This design was run with a modified .lib file in place of the original IHP SG13G2 PDK's. Gate delays, capacitances and power were changed (see the excerpt below), so these are not the results of the original IHP SG13G2. The PDK's .lef, .gds and wire RC files are unchanged.

$ cat src/rtl/ctrl_seq_pkg.sv
// Shared constants for the microsequencer: selector encoding, default address
// width and the well-known microstate addresses (reset, fetch, trap). The
// selector and microstore import the same values.
package ctrl_seq_pkg;

    localparam int ADDR_W_DEF = 8;

    localparam logic [7:0] RESET_ADDR_DEF = 8'd0;
    localparam logic [7:0] FETCH_ADDR_DEF = 8'd1;
    localparam logic [7:0] TRAP_ADDR_DEF  = 8'd255;

    typedef enum logic [1:0] {
        SEL_ENC   = 2'b00,
        SEL_FETCH = 2'b01,
        SEL_PIPE  = 2'b10,
        SEL_INCR  = 2'b11
    } sel_e;

endpackage

$ cat src/rtl/ctrl_ret_stack.sv
// Small LIFO holding microcode return addresses. Push on a full stack is
// dropped, pop on an empty stack leaves it empty; the parent decides what
// those cases mean. Pop has priority when both are requested.
module ctrl_ret_stack #(
    parameter int W     = 8,
    parameter int DEPTH = 4
) (
    input  logic         clk,
    input  logic         rst_n,
    input  logic         push,
    input  logic         pop,
    input  logic [W-1:0] din,
    output logic [W-1:0] top,
    output logic         full,
    output logic         empty
);

    localparam int PTR_W = $clog2(DEPTH + 1);
    localparam int IDX_W = (DEPTH > 1) ? $clog2(DEPTH) : 1;

    logic [W-1:0]     mem [DEPTH];
    logic [PTR_W-1:0] sp;
    logic [IDX_W-1:0] wr_idx;
    logic [IDX_W-1:0] rd_idx;
    logic             do_push;
    logic             do_pop;

    assign full    = (sp == PTR_W'(DEPTH));
    assign empty   = (sp == '0);
    assign do_pop  = pop && !empty;
    assign do_push = push && !pop && !full;
    assign wr_idx  = IDX_W'(sp);
    assign rd_idx  = IDX_W'(sp - PTR_W'(1));
    assign top     = mem[rd_idx];

    // Stack pointer counts occupied entries; reset empties the stack.
    always_ff @(posedge clk) begin
        if (!rst_n) begin
            sp <= '0;
        end else if (do_pop) begin
            sp <= sp - PTR_W'(1);
        end else if (do_push) begin
            sp <= sp + PTR_W'(1);
        end
    end

    // Entry storage needs no reset; validity is tracked by the pointer.
    always_ff @(posedge clk) begin
        if (do_push) begin
            mem[wr_idx] <= din;
        end
    end

endmodule

$ cat src/rtl/ctrl_addr_seq.sv
// Microsequencer address stage: 4-way next-address mux (encoder, fetch,
// pipeline target, incrementer) feeding the registered state and incrementer
// registers, with stall hold and illegal-opcode trapping.
// Optional return stack enabled by defining USTACK_EN.
module ctrl_addr_seq
    import ctrl_seq_pkg::*;
#(
    parameter int                ADDR_W     = ADDR_W_DEF,
    parameter logic [ADDR_W-1:0] RESET_ADDR = ADDR_W'(RESET_ADDR_DEF),
    parameter logic [ADDR_W-1:0] FETCH_ADDR = ADDR_W'(FETCH_ADDR_DEF),
    parameter logic [ADDR_W-1:0] TRAP_ADDR  = ADDR_W'(TRAP_ADDR_DEF)
`ifdef USTACK_EN
    , parameter int              STACK_DEPTH = 4
`endif
) (
    input  logic              clk,
    input  logic              rst_n,
    input  logic              m0,
    input  logic              m1,
    input  logic [ADDR_W-1:0] enc_addr,
    input  logic              enc_valid,
    input  logic [ADDR_W-1:0] pipe_addr,
    input  logic              stall,
    output logic [ADDR_W-1:0] state_addr,
    output logic [ADDR_W-1:0] incr_addr,
    output logic              illegal,
    output logic              advanced
`ifdef USTACK_EN
    ,
    input  logic              push,
    input  logic              pop,
    output logic              stk_ovf,
    output logic              stk_unf
`endif
);

    sel_e              sel;
    logic [ADDR_W-1:0] nxt;
    logic              trap;

    assign sel = sel_e'({m1, m0});

`ifdef USTACK_EN
    logic [ADDR_W-1:0] stk_top;
    logic              stk_full;
    logic              stk_empty;
    logic              stk_push;
    logic              stk_pop;

    // The stack only moves on edges where the state itself advances.
    assign stk_push = push && !stall;
    assign stk_pop  = pop && !stall;

    ctrl_ret_stack #(
        .W     (ADDR_W),
        .DEPTH (STACK_DEPTH)
    ) u_stack (
        .clk   (clk),
        .rst_n (rst_n),
        .push  (stk_push),
        .pop   (stk_pop),
        .din   (incr_addr),
        .top   (stk_top),
        .full  (stk_full),
        .empty (stk_empty)
    );
`endif

    // Next-address mux; a missing decode redirects to the trap microstate.
    always_comb begin
        nxt  = incr_addr;
        trap = 1'b0;
        case (sel)
            SEL_ENC: begin
                if (enc_valid) begin
                    nxt = enc_addr;
                end else begin
                    nxt  = TRAP_ADDR;
                    trap = 1'b1;
                end
            end
            SEL_FETCH: nxt = FETCH_ADDR;
            SEL_PIPE:  nxt = pipe_addr;
            SEL_INCR:  nxt = incr_addr;
            default:   nxt = incr_addr;
        endcase
`ifdef USTACK_EN
        if (pop) begin
            if (stk_empty) begin
                nxt  = TRAP_ADDR;
                trap = 1'b1;
            end else begin
                nxt  = stk_top;
                trap = 1'b0;
            end
        end
`endif
    end

    // State and incrementer registers: RUN loads nxt, HOLD (stall) freezes them.
    always_ff @(posedge clk) begin
        if (!rst_n) begin
            state_addr <= RESET_ADDR;
            incr_addr  <= RESET_ADDR + ADDR_W'(1);
            illegal    <= 1'b0;
            advanced   <= 1'b0;
        end else if (stall) begin
            illegal    <= 1'b0;
            advanced   <= 1'b0;
        end else begin
            state_addr <= nxt;
            incr_addr  <= nxt + ADDR_W'(1);
            illegal    <= trap;
            advanced   <= 1'b1;
        end
    end

`ifdef USTACK_EN
    // Sticky stack error flags, cleared only by reset.
    always_ff @(posedge clk) begin
        if (!rst_n) begin
            stk_ovf <= 1'b0;
            stk_unf <= 1'b0;
        end else begin
            if (stk_push && !pop && stk_full) begin
                stk_ovf <= 1'b1;
            end
            if (stk_pop && stk_empty) begin
                stk_unf <= 1'b1;
            end
        end
    end
`endif

endmodule

$ cat config.mk
export PLATFORM = ihp-sg13g2
export DESIGN_NAME = ctrl_addr_seq
export DESIGN_NICKNAME = d
export VERILOG_FILES = /design/src/rtl/ctrl_seq_pkg.sv /design/src/rtl/ctrl_ret_stack.sv /design/src/rtl/ctrl_addr_seq.sv
export SDC_FILE = /design/constraint.sdc
export NUM_CORES = 1
export LEC_CHECK = 0
export ABC_AREA = 1
export BUFFER_PORTS_ARGS = -buffer_cell sg13g2_buf_2
export CAP_MARGIN = 15
export CORE_MARGIN = 24
export CORE_UTILIZATION = 25
export CTS_CLUSTER_SIZE = 5
export DETAILED_ROUTE_END_ITERATION = 8
export LIB_FILES = /design/modified/sg13g2_stdcell_typ_1p20V_25C.lib
export SLEW_MARGIN = 20
export SYNTH_ARGS = -nofsm -noshare
export SYNTH_HDL_FRONTEND = slang
export SYNTH_SLANG_ARGS = --single-unit
$ cat constraint.sdc
create_clock -name clk -period 2 [get_ports clk]
set_input_delay 0.1 -clock clk [delete_from_list [all_inputs] [get_ports clk]]
set_output_delay 0.1 -clock clk [all_outputs]
set_load 0.02 [all_outputs]
$ cat ihp-sg13g2_excerpts/config.mk
# Excerpt of ihp-sg13g2/config.mk
# The design's config.mk overrides what is set with ?=.
export DONT_USE_CELLS += \
sg13g2_lgcp_1 \
sg13g2_sighold \
sg13g2_slgcp_1 \
sg13g2_dfrbp_2
export IO_PLACER_V ?= Metal2
export IO_PLACER_H ?= Metal3
export MIN_ROUTING_LAYER    ?= Metal2
export MAX_ROUTING_LAYER    ?= Metal5
$ cat ihp-sg13g2_excerpts/tech.lef
# Excerpt of ihp-sg13g2/lef/sg13g2_tech.lef
LAYER Metal2
  TYPE ROUTING ;
  DIRECTION VERTICAL ;
  PITCH 0.48 ;
  WIDTH 0.20 ;
END Metal2
LAYER Metal3
  TYPE ROUTING ;
  DIRECTION HORIZONTAL ;
  PITCH 0.42 ;
  WIDTH 0.20 ;
END Metal3
LAYER Metal4
  TYPE ROUTING ;
  DIRECTION VERTICAL ;
  PITCH 0.48 ;
  WIDTH 0.20 ;
END Metal4
LAYER Metal5
  TYPE ROUTING ;
  DIRECTION HORIZONTAL ;
  PITCH 0.42 ;
  WIDTH 0.20 ;
END Metal5
# Excerpt of ihp-sg13g2/lef/sg13g2_stdcell.lef
SITE CoreSite
  CLASS CORE ;
  SIZE 0.48 BY 3.78 ;
END CoreSite
$ cat ihp-sg13g2_excerpts/setRC.tcl
# Excerpt of ihp-sg13g2/setRC.tcl
# kohm/um and pF/um, for estimates until the routed wires are extracted.
set_layer_rc -layer Metal2 -resistance 2.53519E-03 -capacitance 1.69121E-04
set_layer_rc -layer Metal3 -resistance 1.54329E-03 -capacitance 1.82832E-04
set_layer_rc -layer Metal4 -resistance 6.31424E-04 -capacitance 1.66454E-04
set_layer_rc -layer Metal5 -resistance 6.84051E-04 -capacitance 8.57431E-05
set_wire_rc -signal -resistance 2.07259E-03 -capacitance 1.73072E-04
set_wire_rc -clock -resistance 2.48603E-03 -capacitance 1.44812E-04
$ cat ihp-sg13g2_excerpts/modified/cells.lib
/* Modified .lib (not the original IHP SG13G2 values) */
/* Excerpt of the modified library that the flow read. Cells: for some kinds of gate, the type with
   the most total area after synthesis (run 1). Some cells of the worst setup path after synthesis
   (run 1) are included. Some of that path's arcs have their delay table, with only the index points
   near the path's slews and loads. Further tables are examples, with their first few index points
   only. Everything else is left out. */
/* /design/modified/sg13g2_stdcell_typ_1p20V_25C.lib (modified) */
library (sg13g2_stdcell_typ_1p20V_25C) {
  delay_model : table_lookup;
  capacitive_load_unit (1,pf);
  leakage_power_unit : "1pW";
  time_unit : "1ns";
  voltage_unit : "1V";
  nom_voltage : 1.2;
  power_lut_template (POWER_7x7ds1) {
    variable_1 : input_transition_time;
    variable_2 : total_output_net_capacitance;
  }
  lu_table_template (TIMING_DELAY_7x7ds1) {
    variable_1 : input_net_transition;
    variable_2 : total_output_net_capacitance;
  }
  power_lut_template (passive_POWER_7x1ds1) {
    variable_1 : input_transition_time;
  }
  cell (sg13g2_a21oi_1) {
    area : 9.072;
    cell_leakage_power : 250.705;
    pin (Y) {
      direction : "output";
      function : "!((A1*A2)+B1)";
      timing () {
        related_pin : "A1";
        timing_sense : negative_unate;
        timing_type : combinational;
        cell_rise (TIMING_DELAY_7x7ds1) {
          index_1 ("0.0186, 0.0966");
          index_2 ("0.001, 0.0234");
          values ( \
            "0.0614524, 0.234101", \
            "0.0951686, 0.276622" \
          );
        }
      }
      internal_power () {
        related_pin : "B1";
        rise_power (POWER_7x7ds1) {
          index_1 ("0.0186, 0.0966, 0.174");
          index_2 ("0.001, 0.0234");
          values ( \
            "0.00260164, 0.00312072", \
            "0.00253268, 0.00283201", \
            "0.00271133, 0.0027432" \
          );
        }
      }
    }
    pin (A1) {
      direction : "input";
      capacitance : 0.00331531;
      rise_capacitance : 0.00328451;
      fall_capacitance : 0.00334611;
    }
    pin (A2) {
      direction : "input";
      capacitance : 0.00335444;
      rise_capacitance : 0.0034054;
      fall_capacitance : 0.00330348;
    }
    pin (B1) {
      direction : "input";
      capacitance : 0.00316612;
      rise_capacitance : 0.00324368;
      fall_capacitance : 0.00308857;
    }
  }
  cell (sg13g2_and2_1) {
    area : 9.072;
    cell_leakage_power : 224.304;
    pin (X) {
      direction : "output";
      function : "(A*B)";
      timing () {
        related_pin : "A";
        timing_sense : positive_unate;
        timing_type : combinational;
        cell_rise (TIMING_DELAY_7x7ds1) {
          index_1 ("0.0186, 0.0966, 0.174");
          index_2 ("0.001, 0.0234, 0.039");
          values ( \
            "0.0755791, 0.153993, 0.203815", \
            "0.112275, 0.191799, 0.241534", \
            "0.136357, 0.216822, 0.266815" \
          );
        }
      }
    }
    pin (A) {
      direction : "input";
      capacitance : 0.00292394;
      rise_capacitance : 0.00292603;
      fall_capacitance : 0.00292185;
    }
    pin (B) {
      direction : "input";
      capacitance : 0.00291654;
      rise_capacitance : 0.00297792;
      fall_capacitance : 0.00285515;
    }
  }
  cell (sg13g2_buf_1) {
    area : 7.2576;
    cell_leakage_power : 231.666;
    pin (X) {
      direction : "output";
      function : "A";
      timing () {
        related_pin : "A";
        timing_sense : positive_unate;
        timing_type : combinational;
        cell_rise (TIMING_DELAY_7x7ds1) {
          index_1 ("0.0186, 0.0966, 0.174");
          index_2 ("0.001, 0.0234");
          values ( \
            "0.0616291, 0.142991", \
            "0.102888, 0.185043", \
            "0.128697, 0.211766" \
          );
        }
      }
    }
    pin (A) {
      direction : "input";
      capacitance : 0.00301031;
      rise_capacitance : 0.00304933;
      fall_capacitance : 0.00297129;
    }
  }
  cell (sg13g2_dfrbpq_1) {
    area : 48.9888;
    cell_leakage_power : 1138.45;
    pin (Q) {
      direction : "output";
      function : "IQ";
      timing () {
        related_pin : "CLK";
        timing_sense : non_unate;
        timing_type : rising_edge;
        cell_rise (TIMING_DELAY_7x7ds1) {
          index_1 ("0.0186, 0.0966");
          index_2 ("0.0234, 0.039");
          values ( \
            "0.263652, 0.315198", \
            "0.309045, 0.360729" \
          );
        }
      }
    }
    pin (CLK) {
      direction : "input";
      capacitance : 0.00307434;
      rise_capacitance : 0.00329598;
      fall_capacitance : 0.00281577;
      internal_power () {
        rise_power (passive_POWER_7x1ds1) {
          index_1 ("0.0186, 0.0966");
          values ( \
            "0.0124829, 0.0120464" \
          );
        }
      }
    }
    pin (D) {
      direction : "input";
      capacitance : 0.00157578;
      rise_capacitance : 0.00156458;
      fall_capacitance : 0.00158699;
    }
    pin (RESET_B) {
      direction : "input";
      capacitance : 0.00564619;
      rise_capacitance : 0.00565721;
      fall_capacitance : 0.005637;
    }
    ff (IQ,IQN) {
      clear : "RESET_B'";
      clocked_on : "CLK";
      next_state : "D";
    }
  }
  cell (sg13g2_inv_1) {
    area : 5.4432;
    cell_leakage_power : 98.285;
    pin (Y) {
      direction : "output";
      function : "!(A)";
      timing () {
        related_pin : "A";
        timing_sense : negative_unate;
        timing_type : combinational;
        cell_fall (TIMING_DELAY_7x7ds1) {
          index_1 ("0.0186, 0.0966, 0.174, 0.3294");
          index_2 ("0.001, 0.0234");
          values ( \
            "0.0375804, 0.13636", \
            "0.0750031, 0.222736", \
            "0.0952689, 0.287082", \
            "0.1209, 0.383368" \
          );
        }
      }
    }
    pin (A) {
      direction : "input";
      capacitance : 0.00372769;
      rise_capacitance : 0.00379496;
      fall_capacitance : 0.00366042;
    }
  }
  cell (sg13g2_nand2_2) {
    area : 10.8864;
    cell_leakage_power : 285.859;
    pin (Y) {
      direction : "output";
      function : "!(A*B)";
      timing () {
        related_pin : "A";
        timing_sense : negative_unate;
        timing_type : combinational;
        cell_fall (TIMING_DELAY_7x7ds1) {
          index_1 ("0.0966, 0.174");
          index_2 ("0.001, 0.0468, 0.078");
          values ( \
            "0.0914887, 0.319384, 0.445919", \
            "0.113664, 0.386985, 0.521283" \
          );
        }
      }
    }
    pin (A) {
      direction : "input";
      capacitance : 0.00514429;
      rise_capacitance : 0.00522948;
      fall_capacitance : 0.00505911;
    }
    pin (B) {
      direction : "input";
      capacitance : 0.00525608;
      rise_capacitance : 0.00547613;
      fall_capacitance : 0.00503603;
    }
  }
  cell (sg13g2_nor2_1) {
    area : 7.2576;
    cell_leakage_power : 173.31;
    pin (Y) {
      direction : "output";
      function : "!(A+B)";
      timing () {
        related_pin : "B";
        timing_sense : negative_unate;
        timing_type : combinational;
        cell_fall (TIMING_DELAY_7x7ds1) {
          index_1 ("0.0966, 0.174, 0.3294");
          index_2 ("0.001, 0.0234, 0.039");
          values ( \
            "0.0522678, 0.144935, 0.190201", \
            "0.0659978, 0.18653, 0.239807", \
            "0.0833317, 0.248726, 0.31739" \
          );
        }
      }
      internal_power () {
        related_pin : "B";
        rise_power (POWER_7x7ds1) {
          index_1 ("0.0186, 0.0966");
          index_2 ("0.001, 0.0234");
          values ( \
            "0.00218997, 0.00259958", \
            "0.00210819, 0.00235125" \
          );
        }
      }
    }
    pin (A) {
      direction : "input";
      capacitance : 0.00291905;
      rise_capacitance : 0.00289169;
      fall_capacitance : 0.00294641;
    }
    pin (B) {
      direction : "input";
      capacitance : 0.0028023;
      rise_capacitance : 0.00287306;
      fall_capacitance : 0.00273153;
    }
  }
  cell (sg13g2_nor3_2) {
    area : 16.3296;
    pin (Y) {
      direction : "output";
      function : "!(A+B+C)";
      timing () {
        related_pin : "A";
        timing_sense : negative_unate;
        timing_type : combinational;
        cell_rise (TIMING_DELAY_7x7ds1) {
          index_1 ("0.0186, 0.0966, 0.174");
          index_2 ("0.001, 0.0468");
          values ( \
            "0.0844827, 0.332161", \
            "0.114817, 0.365264", \
            "0.132828, 0.391566" \
          );
        }
      }
      timing () {
        related_pin : "C";
        timing_sense : negative_unate;
        timing_type : combinational;
        cell_fall (TIMING_DELAY_7x7ds1) {
          index_1 ("0.0186, 0.0966, 0.174");
          index_2 ("0.001, 0.0468");
          values ( \
            "0.0265181, 0.0907969", \
            "0.0525025, 0.146968", \
            "0.0658126, 0.188998" \
          );
        }
      }
    }
    pin (A) {
      direction : "input";
      capacitance : 0.0055293;
      rise_capacitance : 0.00546615;
      fall_capacitance : 0.00559245;
    }
    pin (B) {
      direction : "input";
      capacitance : 0.00552173;
      rise_capacitance : 0.00552014;
      fall_capacitance : 0.0055233;
    }
    pin (C) {
      direction : "input";
      capacitance : 0.00534898;
      rise_capacitance : 0.00551342;
      fall_capacitance : 0.00518452;
    }
  }
  cell (sg13g2_nor4_1) {
    area : 10.8864;
    pin (Y) {
      direction : "output";
      function : "!(A+B+C+D)";
      timing () {
        related_pin : "D";
        timing_sense : negative_unate;
        timing_type : combinational;
        cell_rise (TIMING_DELAY_7x7ds1) {
          index_1 ("0.0966, 0.174");
          index_2 ("0.001, 0.0234");
          values ( \
            "0.115846, 0.443054", \
            "0.138832, 0.475847" \
          );
        }
      }
    }
    pin (A) {
      direction : "input";
      capacitance : 0.00286728;
      rise_capacitance : 0.0028343;
      fall_capacitance : 0.00290025;
    }
    pin (B) {
      direction : "input";
      capacitance : 0.00288288;
      rise_capacitance : 0.00287412;
      fall_capacitance : 0.00289164;
    }
    pin (C) {
      direction : "input";
      capacitance : 0.00285344;
      rise_capacitance : 0.00286672;
      fall_capacitance : 0.00284014;
    }
    pin (D) {
      direction : "input";
      capacitance : 0.00271929;
      rise_capacitance : 0.00280748;
      fall_capacitance : 0.0026311;
    }
  }
  cell (sg13g2_o21ai_1) {
    area : 9.072;
    cell_leakage_power : 207.69;
    pin (Y) {
      direction : "output";
      function : "!((A1+A2)*B1)";
      timing () {
        related_pin : "A1";
        timing_sense : negative_unate;
        timing_type : combinational;
        cell_rise (TIMING_DELAY_7x7ds1) {
          index_1 ("0.0186, 0.0966, 0.174");
          index_2 ("0.001, 0.0234");
          values ( \
            "0.119646, 0.400292", \
            "0.170673, 0.458297", \
            "0.203852, 0.507939" \
          );
        }
      }
    }
    pin (A1) {
      direction : "input";
      capacitance : 0.0034727;
      rise_capacitance : 0.00356811;
      fall_capacitance : 0.00337729;
    }
    pin (A2) {
      direction : "input";
      capacitance : 0.00344082;
      rise_capacitance : 0.00363337;
      fall_capacitance : 0.00324827;
    }
    pin (B1) {
      direction : "input";
      capacitance : 0.00330592;
      rise_capacitance : 0.00339861;
      fall_capacitance : 0.00321323;
    }
  }
  cell (sg13g2_tiehi) {
    area : 7.2576;
    cell_leakage_power : 86.5185;
    pin (L_HI) {
      direction : "output";
      function : "1";
    }
  }
  cell (sg13g2_xnor2_1) {
    area : 14.5152;
    cell_leakage_power : 473.284;
    pin (Y) {
      direction : "output";
      function : "!(A^B)";
      timing () {
        related_pin : "A";
        timing_sense : non_unate;
        timing_type : combinational;
        cell_rise (TIMING_DELAY_7x7ds1) {
          index_1 ("0.0186, 0.0966");
          index_2 ("0.001, 0.0234");
          values ( \
            "0.0756106, 0.259117", \
            "0.113894, 0.30383" \
          );
        }
      }
    }
    pin (A) {
      direction : "input";
      capacitance : 0.0075332;
      rise_capacitance : 0.00757767;
      fall_capacitance : 0.00748872;
    }
    pin (B) {
      direction : "input";
      capacitance : 0.00681834;
      rise_capacitance : 0.00684688;
      fall_capacitance : 0.00678979;
    }
  }
}
Results with the modified .lib:
* Word-level counts from Yosys, hierarchy flattened
Index checks and enable logic that the tools add are counted. W data, S select, Z words.
Storage, ports and cells: bits in registers 18, bits of input ports 22, output and inout bits 18, logic and storage cells 16
Cells by class: $add $sub $neg 1, eq/ne operators 3, muxes and demuxes 4, bitwise logic cells 2, reductions and logical operators 2
Operators by type and width (count):
- $pmux W8 S4 | 1
- $add A8 B1 Y8 const B | 1
- $mux W8 | 1
- $eq A2 B2 Y1 const B | 2
- $reduce_or A3 Y1 | 1
- $eq A2 B1 Y1 const B | 1
- $logic_not A2 Y1 | 1
- $mux W1 | 2
- $not A1 Y1 | 2

* Depth between registers and ports, before layout
Gate-level depths: netlist (run 1).
word-level depth 3, mapped depth 10, gate-level depth less buffers 10

* Worst setup path before layout (run 1)
No wires, ideal clock.
kind flip-flop to flip-flop, start reg incr_addr[1], end reg incr_addr[7], arrival 1347 ps, data required time 1845 ps, slack 498 ps, cell stages (with the launch flop) 10, clock period less this slack 1502 ps, cells stage by stage dfrbpq_1 inv_1 nor2_1 nor3_2 nor3_2 nand2_2 nor4_1 nor2_1 nor2b_1 nor3_2
Between the ends: cells in the longest elaborated chain, start to end 2
RTL lines:
- from (decl) | line ctrl_addr_seq.sv:25 | output logic [ADDR_W-1:0] incr_addr,
- from (signal assigned) | line ctrl_addr_seq.sv:104 | incr_addr <= RESET_ADDR + ADDR_W'(1);
- from (signal assigned) | line ctrl_addr_seq.sv:112 | incr_addr <= nxt + ADDR_W'(1);
- $pmux W8 S4 | line ctrl_addr_seq.sv:73 | case (sel)
- $add A8 B1 Y8 | line ctrl_addr_seq.sv:112
No other way between the ends. A chain may end at the register's enable or synchronous reset.

* Final worst setup path (run 1)
start reg incr_addr[2], end reg incr_addr[5]
The elaborated chain is that of the path after synthesis.

* Cells and area after synthesis (run 1), for the excerpt's cell types
Cells by type:
- dfrbpq_1 | count 18, area of all instances 881.8 um^2
- nor2_1 | count 31, area of all instances 225.0 um^2
- a21oi_1 | count 19, area of all instances 172.4 um^2
- inv_1 | count 17, area of all instances 92.5 um^2
- nor3_2 | count 5, area of all instances 81.6 um^2
- nand2_2 | count 4, area of all instances 43.5 um^2
- xnor2_1 | count 2, area of all instances 29.0 um^2
- and2_1 | count 3, area of all instances 27.2 um^2
- nor4_1 | count 2, area of all instances 21.8 um^2
- buf_1 | count 2, area of all instances 14.5 um^2
- o21ai_1 | count 1, area of all instances 9.1 um^2
- tiehi | count 1, area of all instances 7.3 um^2
- types not in the excerpt (13) | count 30, area of all instances 328.4 um^2
- total | count 135, area of all instances 1934.1 um^2

* Worst setup path after synthesis (run 1), arc by arc
No wires, ideal clock.
Start of the path: kind flip-flop to flip-flop, launch clock arrival 0.0000 ns
Arcs:
- dfrbpq_1 | timing arc CLK->Q, edges rise->rise, slew at the input 0.0000 ns, load 0.0238 pF, arc delay 0.2541 ns
- inv_1 | timing arc A->Y, edges rise->fall, slew at the input 0.1246 ns, load 0.0063 pF, arc delay 0.1210 ns
- nor2_1 | timing arc A->Y, edges fall->rise, slew at the input 0.0848 ns, load 0.0055 pF, arc delay 0.1082 ns
- nor3_2 | timing arc A->Y, edges rise->fall, slew at the input 0.0989 ns, load 0.0188 pF, arc delay 0.1030 ns
- nor3_2 | timing arc A->Y, edges fall->rise, slew at the input 0.0746 ns, load 0.0121 pF, arc delay 0.1666 ns
- nand2_2 | timing arc A->Y, edges rise->fall, slew at the input 0.1443 ns, load 0.0135 pF, arc delay 0.1750 ns
- nor4_1 | timing arc D->Y, edges fall->rise, slew at the input 0.1352 ns, load 0.0057 pF, arc delay 0.1974 ns
- nor2_1 | timing arc B->Y, edges rise->fall, slew at the input 0.2107 ns, load 0.0027 pF, arc delay 0.0802 ns
- nor2b_1 | timing arc A->Y, edges fall->rise, slew at the input 0.0587 ns, load 0.0055 pF, arc delay 0.0909 ns
- nor3_2 | timing arc C->Y, edges rise->fall, slew at the input 0.0859 ns, load 0.0016 pF, arc delay 0.0501 ns
At the end point: arrival 1.3467 ns, data required time 1.8445 ns, slack 0.4978 ns

Results with the modified .lib:
==> summary.txt, run 1 <==
Outcome
  • Outcome: completed

Worst setup path
  • Worst reg-to-reg path cell count: 8
  • Req. time, crit path: 2.11 ns
  • Crit path arrival time: 1.69 ns
  • CP max-delay cell: nor3_1
  • Crit path cell chain: inv_1, nor2_1, nor3_1, nor3_2, nand2_2, nor2_2, xor2_1, a21oi_1
  • Critical Path Fanout Max: 4
  • Setup CP Type: flop to flop
  • Worst Setup End Kind: flop
  • Critical Path Source Type: flop
  • Max stage delay on crit path: between 0.3 and 0.4 ns

CTS
  • CTS buffer count: 5
  • CTS Buffer Depth: 2
  • Root Buffer Master: buf_4
  • CTS tree: done
  • Post CTS Setup Buffer Count: 0
  • Skew-Pair Late Insertion Delay: between 0.2 and 0.3 ns
  • CTS Sinks: 18
  • # resized after CTS: 0
  • H-tree Lvls: 2
  • Clock transition at the registers of the reported paths: 0.06 ns
  • Post-CTS Hold Buffers: 0

Synth
  • Synth top cells by count: nor2_1, a21oi_1, dfrbpq_1
  • Synthesized area per cell: around 14 um^2
  • Register area share after synthesis: 45.59%
  • Synth Warn #: 1
  • Yosys cell types: 25
  • Most used standard cell by instance count after synthesis: nor2_1
  • Cells after synthesis: roughly 140
  • Post-synthesis cell area: roughly 1900 um^2
  • Yosys reg bits: 18
  • Ys flop type: dfrbpq_1
  • Synth area leaders: dfrbpq_1, nor2_1, a21oi_1
  • Yosys top cell area share: 45.59%
  • Post-synth top area cell: dfrbpq_1

Placement
  • RePlAce Congestion: ~0.51
  • Dpl hpwl: 3.853 mm
  • Setup WS pre-CTS: around 0.28 ns
  • Placed cell count: roughly 200
  • I/O Buffers: 39
  • Placed cell areas: between 2000 and 2500 um^2

STA
  • Fin crit share: 78.86%
  • Worst Max-Slew Pin Slew: 0.4768 ns
  • Final setup fails: 0
  • RSZ-0062 raised after global routing: no
  • Layout Skew: 0.008237 ns
  • Slew margin rel.: 80.99%
  • Setup tns final: 0 ns
  • Hold Vio Cnt, Final: 0
  • Setup ws final: 0.4229 ns
  • Min cycle time layout: 1.577 ns
  • Fmax: 634.1 MHz
  • Final Max Slew Viols: 0
  • Max-fanout violation count: 0

Die
  • CORE AREA: between 7000 and 8000 um^2
  • Tapcell count: 0
  • Starting Density: 26.48%
  • Die ar.: 18,480 um^2
  • Horiz. Die Dim: 136.0 um
  • I/O pins: 40
  • Num rows: 22
  • Chip height: 136.0 um

Pwr
  • Power Density: 386.6 nW/um^2
  • P_leak: 470.0 nW
  • Total chip power: slightly below 1 mW
  • VDD IR-drop max: around 1.9 mV

Global routing
  • First-pass GRT wire length: 6.969 mm
  • Total track usage: 3.623%
  • Pin count of the biggest net entering global routing: 9
  • Global route overflow: 0
  • Vias in the first global route: 1,079
  • Antenna violations before repair: 0

Layout
  • Design area: 2529 um^2
  • Area delta synth->final: 30.77%
  • Fraction of layout cells with a size suffix above 1: between 30% and 40%
  • Fillers: 522
  • Layout Nets: around 230
  • N_diodes: 0
  • Final Instance Count excl. Fillers: just over 200

Detailed routing
  • TritonRoute pass-1 iters: 4
  • Wire per inst: between 20 and 25 um
  • DR DRC count: 0
  • Post-DRT Antenna Nets: 0
  • WL final: 4.578 mm
  • Vias after detailed routing: about 1,000
  • Avg Vias per Cell: 4.975
  • Initial drt markers: 24

Run
  • MaxCap Viol Count: 0

Hold path
  • Type of the tightest min-delay check: primary input to flop
  • WHS Path Cells: 2
-- power breakdown --
group	internal (mW)	switching (mW)
Sequential	0.576	0.00954
Clock	0.150	0.101
Combinational	0.0623	0.0782
Total	0.788	0.189
-- layout make-up --
type,instances,area (um^2),share of cell area (%)
Sequential cell,18,881.8,34.86
Multi-Input combinational cell,91,874.5,34.58
Timing Repair Buffer,48,419.1,16.57
Inverter,21,132.5,5.237
Tie cell,18,130.6,5.165
Clock buffer,7,90.72,3.587
-- registers in the layout (all words and copies together) (netlist names) --
register / count
incr_addr: 8
advanced: 1
illegal: 1
state_addr: 8
-- layer usage --
| metal | track usage, % | vias to the layer above | share of wire [%] | routed length (um) |
|---|---|---|---|---|
| Metal1 | - | 573 | - | - |
| Metal3 | 6.204 | 14 | 49 | 2229 |
| Metal4 | 0 | 0 | 1.2 | 55 |
| Metal2 | 8.538 | 423 | 50 | 2293 |
| Metal5 | 0 | - | 0 | 0 |
-- path summary, 6_finish.rpt --
kind	startpoint	to	slack (ns)
hold reg to reg	state_addr[2]$_SDFFE_PN0N_	state_addr[2]$_SDFFE_PN0N_	0.40
setup reg to reg	incr_addr[2]$_SDFFE_PN0N_	incr_addr[5]$_SDFFE_PN0N_	0.42
hold / removal	enc_valid	illegal$_SDFF_PP0_	0.1
setup / recovery	incr_addr[2]$_SDFFE_PN0N_	incr_addr[5]$_SDFFE_PN0N_	0.42
-- worst max-delay path: cells and delay by family (launching register included) --
kind / cells / cell delay [ns]
AO/OA/AOI/OAI: 1 / 0.11
XOR/XNOR: 1 / 0.18
buffers and inverters: 1 / 0.10
flip-flops: 1 / 0.24
AND/OR/NAND/NOR: 5 / 0.80
-- metrics by stage --
step	utilization [%]	hold slack [ns]
3_5_place_dp	33.38	0.3763
5_1_grt	34.62	0.1012
6_report	34.62	0.09969
3_3_place_gp	33.38	0.3663
4_1_cts	34.62	0.09387
2_1_floorplan	-	0.1757
-- cells in the final DEF (no fill, tap or decap), types with 3 or more instances in the layout --
cell type  netlist  final
buf_4            1      5
nor3_1           8      8
nor2_2           3      3
tiehi            1     18
a221oi_1         3      3
and2_1           3      3
a21oi_1         19     19
nor3_2           5      5
nand2_2          4      4
inv_1           17     17
nor2b_1          3      3
buf_1            2      9
inv_4            3      3
buf_2            1     41
nor2_1          31     31
dfrbpq_1        18     18
-- kinds of logic (layout without fill, tap and decap cells) --
family | after synthesis | count (layout) | share of synthesized area, %
buffers and inverters | 25 | 76 | 8.818
other | 1 | 18 | 0.3752
flip-flops | 18 | 18 | 45.59
AO/OA/AOI/OAI | 27 | 27 | 14.26
XOR/XNOR | 4 | 4 | 3.002
AND/OR/NAND/NOR | 60 | 60 | 27.96
No activity file was read; power rests on OpenSTA's default activity.
==> inputs of run 2 (changes only) <==
==> constraint.sdc (replaced) <==
create_clock -name clk -period 1.4 [get_ports clk]
set_input_delay 0.07 -clock clk [delete_from_list [all_inputs] [get_ports clk]]
set_output_delay 0.07 -clock clk [all_outputs]
set_load 0.02 [all_outputs]
Results with the modified .lib:
==> summary.txt, run 2 (synthesized netlist as in run 1, its figures left out) <==
CTS
  • Root Buffer Master: buf_4
  • Post-CTS Hold Buffers: 0
  • CTS Sinks: 18
  • Skew-Pair Late Insertion Delay: 0.26 ns
  • CTS Buffer Depth: 2
  • CTS buffer count: 5
  • CTS tree: done
  • H-tree Lvls: 2
  • Clock transition at the registers of the reported paths: roughly 0.06 ns

Outcome
  • Failing checks: negative setup slack
  • Outcome: complete, but fails checks

STA
  • Slew margin rel.: between 80% and 90%
  • Worst Max-Slew Pin Slew: 0.2721 ns
  • Min cycle time layout: 1.403 ns
  • Final setup fails: 1
  • Max-fanout violation count: 0
  • Final Max Slew Viols: 0
  • Layout Skew: 0.006543 ns
  • Setup ws final: -0.002590 ns
  • Fin crit share: 100.2%
  • RSZ-0062 raised after global routing: yes
  • Fmax: 713.0 MHz
  • Hold Vio Cnt, Final: 0

Layout
  • Fillers: ~500
  • Layout Nets: 249
  • Largest regs: incr_addr x8, state_addr x8
  • Fraction of layout cells with a size suffix above 1: 35.24%
  • Commonest non-fill, non-tap cell in the layout: buf_2
  • N_diodes: 0
  • Sequential cell area: approximately 890 um^2
  • Area of the multi-input gates: 914.5 um^2
  • Design area: roughly 2800 um^2
  • Area delta synth->final: 43.15%
  • Final Util: between 30% and 40%
  • Most frequent cells in the layout: buf_2, buf_1, nor2_1, a21oi_1, tiehi

Placement
  • I/O Buffers: 39
  • RePlAce Congestion: 0.4996
  • Dpl hpwl: 4.017 mm
  • Placed cell areas: between 2000 and 3000 um^2

Worst setup path
  • Req. time, crit path: 1.52 ns
  • Worst Setup End Kind: flop
  • Worst R2R Start: incr_addr[1]$_SDFFE_PN0N_
  • FF-to-FF setup slack: -0.003 ns
  • Critical R2R Capture: incr_addr[6]$_SDFFE_PN0N_
  • Critical Path Fanout Max: 4
  • CP startpoint: incr_addr[1]$_SDFFE_PN0N_
  • Setup CP Type: flop to flop
  • Crit path cell chain: inv_4, nor2_2, nor3_2, nor3_2, nand2_2, nor3_1, and2_1, nor3_2, nor2b_1
  • CP dominant cell by count: nor3_2
  • Max stage delay on crit path: 0.25 ns
  • Worst path top cell family by delay: simple AND/OR/NAND/NOR gates
  • Crit path arrival time: 1.52 ns
  • Worst reg-to-reg path cell count: 9
  • Critical Path Source Type: flop
  • Worst path depth: 9
  • CP max-delay cell: dfrbpq_2
  • Crit path capture: incr_addr[6]$_SDFFE_PN0N_
  • CP bufs+invs: 1

Detailed routing
  • Metal4 routed WL: about 55 um
  • DR DRC count: 0
  • Avg Vias per Cell: around 4.7
  • DR WL Metal3: between 2 and 2.5 mm
  • Post-DRT Antenna Nets: 0
  • WL final: 4.786 mm
  • TritonRoute pass-1 iters: 4
  • Vias after detailed routing: 1,078
  • Wire per inst: 21.08 um
  • Wire length on Metal2: 2.614 mm
  • Initial drt markers: 50

Hold path
  • Type of the tightest min-delay check: primary input to flop
  • WHS Path Cells: 2

Global routing
  • First-pass GRT wire length: 7.358 mm
  • Pin count of the biggest net entering global routing: 9
  • Antenna violations before repair: 0
  • Vias in the first global route: 1,175
  • Global route overflow: 0
  • Total track usage: under 10%

Die
  • Chip height: 136.0 um
  • I/O pins: 40
  • Die ar.: 18,480 um^2
  • Tapcell count: 0
  • CORE AREA: 7305 um^2
  • Horiz. Die Dim: 136.0 um
  • Starting Density: between 20% and 30%
  • Num rows: 22

Pwr
  • P_leak: 453.8 nW
  • VDD IR-drop max: 4.638 mV
  • Power Density: 514.9 nW/um^2

Run
  • MaxCap Viol Count: 0
run 2: cell types whose count changed in the layout (fill, tap and decap cells not counted):
cell / change
nor2_2: +3
nor3_1: -2
nor4_2: +1
dfrbpq_2: +4
nor3_2: +2
inv_1: -2
nor2b_2: +1
nor4_1: -1
dfrbpq_1: -4
buf_2: +4
buf_1: +20
nor2b_1: -1
nor2_1: -3
inv_4: +2
run 2: worst min-delay path by stage:
stage | start | to | slack [ns]
after floorplan | enc_valid | illegal$_SDFF_PP0_ | 0.15
final | stall | state_addr[0]$_SDFFE_PN0N_ | 0.09
after global routing | stall | state_addr[0]$_SDFFE_PN0N_ | 0.1
after CTS | stall | state_addr[0]$_SDFFE_PN0N_ | 0.09
after global placement | stall | state_addr[0]$_SDFFE_PN0N_ | 0.36
after detailed placement | stall | state_addr[0]$_SDFFE_PN0N_ | 0.36
run 2: layer usage:
metal | global-route usage (%) | up-vias | share of wire (%)
Metal1 | - | 619 | -
Metal2 | 9.349 | 447 | 55
Metal3 | 6.008 | 12 | 44
Metal4 | 0 | 0 | 1.1
Metal5 | 0 | - | 0
run 2: area by class of cell:
cell class / count / area share, %
Multi-Input combinational cell: 91 / 33.03
Clock buffer: 7 / 3.211
Inverter: 21 / 5.177
Tie cell: 18 / 4.718
Sequential cell: 18 / 32.11
Timing Repair Buffer: 72 / 21.76
run 2: worst register-to-register path: cells and delay by family (launching register included):
family                 cells  stage delay [ns]
buffers and inverters      1             0.06
flip-flops                 1             0.25
AND/OR/NAND/NOR            8             0.94
run 2: timing repair:
action | in CTS | in global routing
gates resized for setup | 3 | 4
cloned | 0 | 0
setup buffers | 6 | 5
hold endpoints to repair | 0 | 0
endpoints found under the setup margin | 2 | 6
pin swaps | 8 | 8
run 2: report_power, final:
group	total, mW	internal [mW]	switching [mW]
clock network	0.347	0.206	0.141
logic	0.237	0.114	0.123
registers	0.842	0.827	0.0150
total	1.43	1.15	0.278
run 2: stage by stage:
step / instances / hold slack (ns) / setup WS (ns) / power, mW / setup TNS, ns
finish: 227 / 0.08866 / -0.002590 / 1.426 / -0.002590
global route: 227 / 0.09722 / -0.1186 / 1.486 / -0.3912
CTS: 224 / 0.09448 / -0.01517 / 1.434 / -0.01965
detailed placement: 211 / 0.3650 / -0.1501 / 1.078 / -0.5337
global placement: 211 / 0.3571 / -0.1254 / 1.076 / -0.4199
floorplan: 152 / 0.1457 / 0.006708 / 0.9706 / 0
==> inputs of run 3 (changes only) <==
--- a/config.mk
+++ b/config.mk
@@ -10,6 +10,7 @@
 export CAP_MARGIN = 15
 export CORE_MARGIN = 24
 export CORE_UTILIZATION = 25
+export CTS_BUF_LIST = sg13g2_buf_8 sg13g2_buf_16
 export CTS_CLUSTER_SIZE = 5
 export DETAILED_ROUTE_END_ITERATION = 8
 export LIB_FILES = /design/modified/sg13g2_stdcell_typ_1p20V_25C.lib
Results with the modified .lib:
==> summary.txt, run 3 (synthesized netlist as in run 1, its figures left out) <==
Outcome
  • Outcome: completed

STA
  • Final Max Slew Viols: 0
  • Fmax: approximately 710 MHz
  • RSZ-0062 raised after global routing: yes
  • Slew margin rel.: 88.92%
  • Min cycle time layout: roughly 1.4 ns
  • Setup ws final: 0.00003564 ns
  • Final setup fails: 0
  • Setup tns final: 0 ns
  • Max-fanout violation count: 0
  • Hold Vio Cnt, Final: 0
  • Layout Skew: 0.002783 ns
  • Worst Max-Slew Pin Slew: 0.2777 ns
  • Fin crit share: ~100%

Worst setup path
  • CP bufs+invs: 1
  • Worst reg-to-reg path cell count: 8
  • Critical Path Fanout Max: 4
  • Req. time, crit path: 1.43 ns
  • Crit path arrival time: 1.43 ns
  • Critical Path Source Type: flop
  • Worst path depth: 8
  • Setup CP Type: flop to flop
  • CP max-delay cell: dfrbpq_2
  • Crit path cell chain: inv_4, nor2_2, nor3_2, nor3_2, nand2_2, nor2_2, xor2_1, a21oi_1
  • FF-to-FF setup slack: 0.00004 ns
  • Worst Setup End Kind: flop
  • Max stage delay on crit path: roughly 0.24 ns
  • Worst path top cell family by delay: simple AND/OR/NAND/NOR gates

Detailed routing
  • Wire per inst: 21.40 um
  • TritonRoute pass-1 iters: 3
  • Post-DRT Antenna Nets: 0
  • DR DRC count: 0
  • Initial drt markers: a little under 60
  • Avg Vias per Cell: around 4.8
  • Vias after detailed routing: 1,100
  • WL final: a little under 5 mm

Placement
  • Setup WS pre-CTS: -0.1501 ns
  • RePlAce Congestion: 0.4996
  • Dpl hpwl: 4.017 mm
  • I/O Buffers: 39
  • Placed cell count: 211

Hold path
  • WHS Path Cells: 2
  • Type of the tightest min-delay check: primary input to flop

Die
  • CORE AREA: approximately 7300 um^2
  • Die ar.: 18,480 um^2
  • I/O pins: 40
  • Horiz. Die Dim: 136.0 um
  • Chip height: 136.0 um
  • Num rows: 22
  • Tapcell count: 0
  • Starting Density: about a quarter

Pwr
  • Pint: 1.310 mW
  • Flop pwr share: 52.4%
  • Switching power: around 0.31 mW
  • Power Density: 565.5 nW/um^2
  • Combinational power share: between 15 and 20%
  • VDD IR-drop max: 4.177 mV
  • Switching portion of total power: 18.89%
  • Clk network pwr share: 32.4%
  • P_leak: about 450 nW
  • Total chip power: 1.615 mW

Layout
  • Layout Nets: 250
  • Commonest non-fill, non-tap cell in the layout: buf_2
  • Largest regs: incr_addr x8, state_addr x8
  • Final Instance Count excl. Fillers: 228
  • Most frequent cells in the layout: buf_2, buf_1, nor2_1, a21oi_1, tiehi
  • Fraction of layout cells with a size suffix above 1: 35.96%
  • N_diodes: 0
  • Area delta synth->final: 47.66%

CTS
  • Post-CTS Hold Buffers: 0
  • CTS buffer count: 5
  • CTS Sinks: 18
  • Root Buffer Master: buf_8
  • CTS Buffer Depth: 2
  • Clock transition at the registers of the reported paths: 0.03 ns
  • CTS tree: done
  • H-tree Lvls: 2
  • Skew-Pair Late Insertion Delay: 0.19 ns

Global routing
  • Global route overflow: 0
  • Total track usage: 3.789%
  • Vias in the first global route: between 1,000 and 1,500
  • Antenna violations before repair: 0
  • Pin count of the biggest net entering global routing: 9
  • First-pass GRT wire length: 7.416 mm

Run
  • MaxCap Viol Count: 0
run 3: cell count changes in the layout (fill, tap and decap cells not counted):
cell | previous run | this run
nor2_1 | 28 | 27
buf_1 | 29 | 28
nor2_2 | 6 | 7
a21oi_1 | 19 | 18
a21oi_2 | 1 | 2
buf_4 | 5 | 0
buf_2 | 45 | 43
inv_1 | 15 | 17
buf_8 | 0 | 7
run 3: what timing repair did:
item | in CTS | in global routing
endpoints found under the setup margin | 2 | 5
setup buffers | 6 | 5
gates resized for setup | 3 | 11
pin swaps | 8 | 11
cloned | 0 | 0
run 3: final timing paths:
check,start,end
max,incr_addr[1]$_SDFFE_PN0N_,incr_addr[5]$_SDFFE_PN0N_
min,stall,state_addr[0]$_SDFFE_PN0N_
max reg2reg,incr_addr[1]$_SDFFE_PN0N_,incr_addr[5]$_SDFFE_PN0N_
min reg2reg,state_addr[2]$_SDFFE_PN0N_,state_addr[2]$_SDFFE_PN0N_
run 3: layer usage:
layer	track usage [%]	wire (um)	share of wire, %
Metal4	0.1013	74	1.5
Metal2	9.526	2668	55
Metal3	5.949	2136	44
Metal5	0	0	0
run 3: worst reg2reg max path: stages (launching register included):
cell and delay (ns):
dfrbpq_2 0.24, inv_4 0.06, nor2_2 0.06, nor3_2 0.06, nor3_2 0.15, nand2_2 0.21
nor2_2 0.16, xor2_1 0.19, a21oi_1 0.11
run 3: layout make-up:
type / count / area, um^2
flip-flops and latches: 18 / 889.1
inverters: 21 / 143.3
multi-input cells: 91 / 923.5
tie cells: 18 / 130.6
fillers: 493 / 4449
repair buffers: 73 / 640.5
clock inverters: 2 / 10.89
clock buffers: 5 / 117.9
run 3: metrics by stage:
step	instance area (um^2)	hold slack [ns]	util, %
finish	2856	0.1676	39.10
global placement	2593	0.3571	35.49
global route	2856	0.1718	39.10
detailed placement	2593	0.3650	35.49
floorplan	2096	0.1457	-
CTS	2776	0.1589	38.00
run 3: power groups by stage:
| stage | registers, mW | clock network, mW | logic (mW) |
|---|---|---|---|
| floorplan | 0.868 | 0 | 0.103 |
| CTS | 0.845 | 0.538 | 0.235 |
| finish | 0.846 | 0.524 | 0.246 |
| global route | 0.849 | 0.557 | 0.274 |
| global placement | 0.852 | 0 | 0.224 |
| detailed placement | 0.852 | 0 | 0.226 |
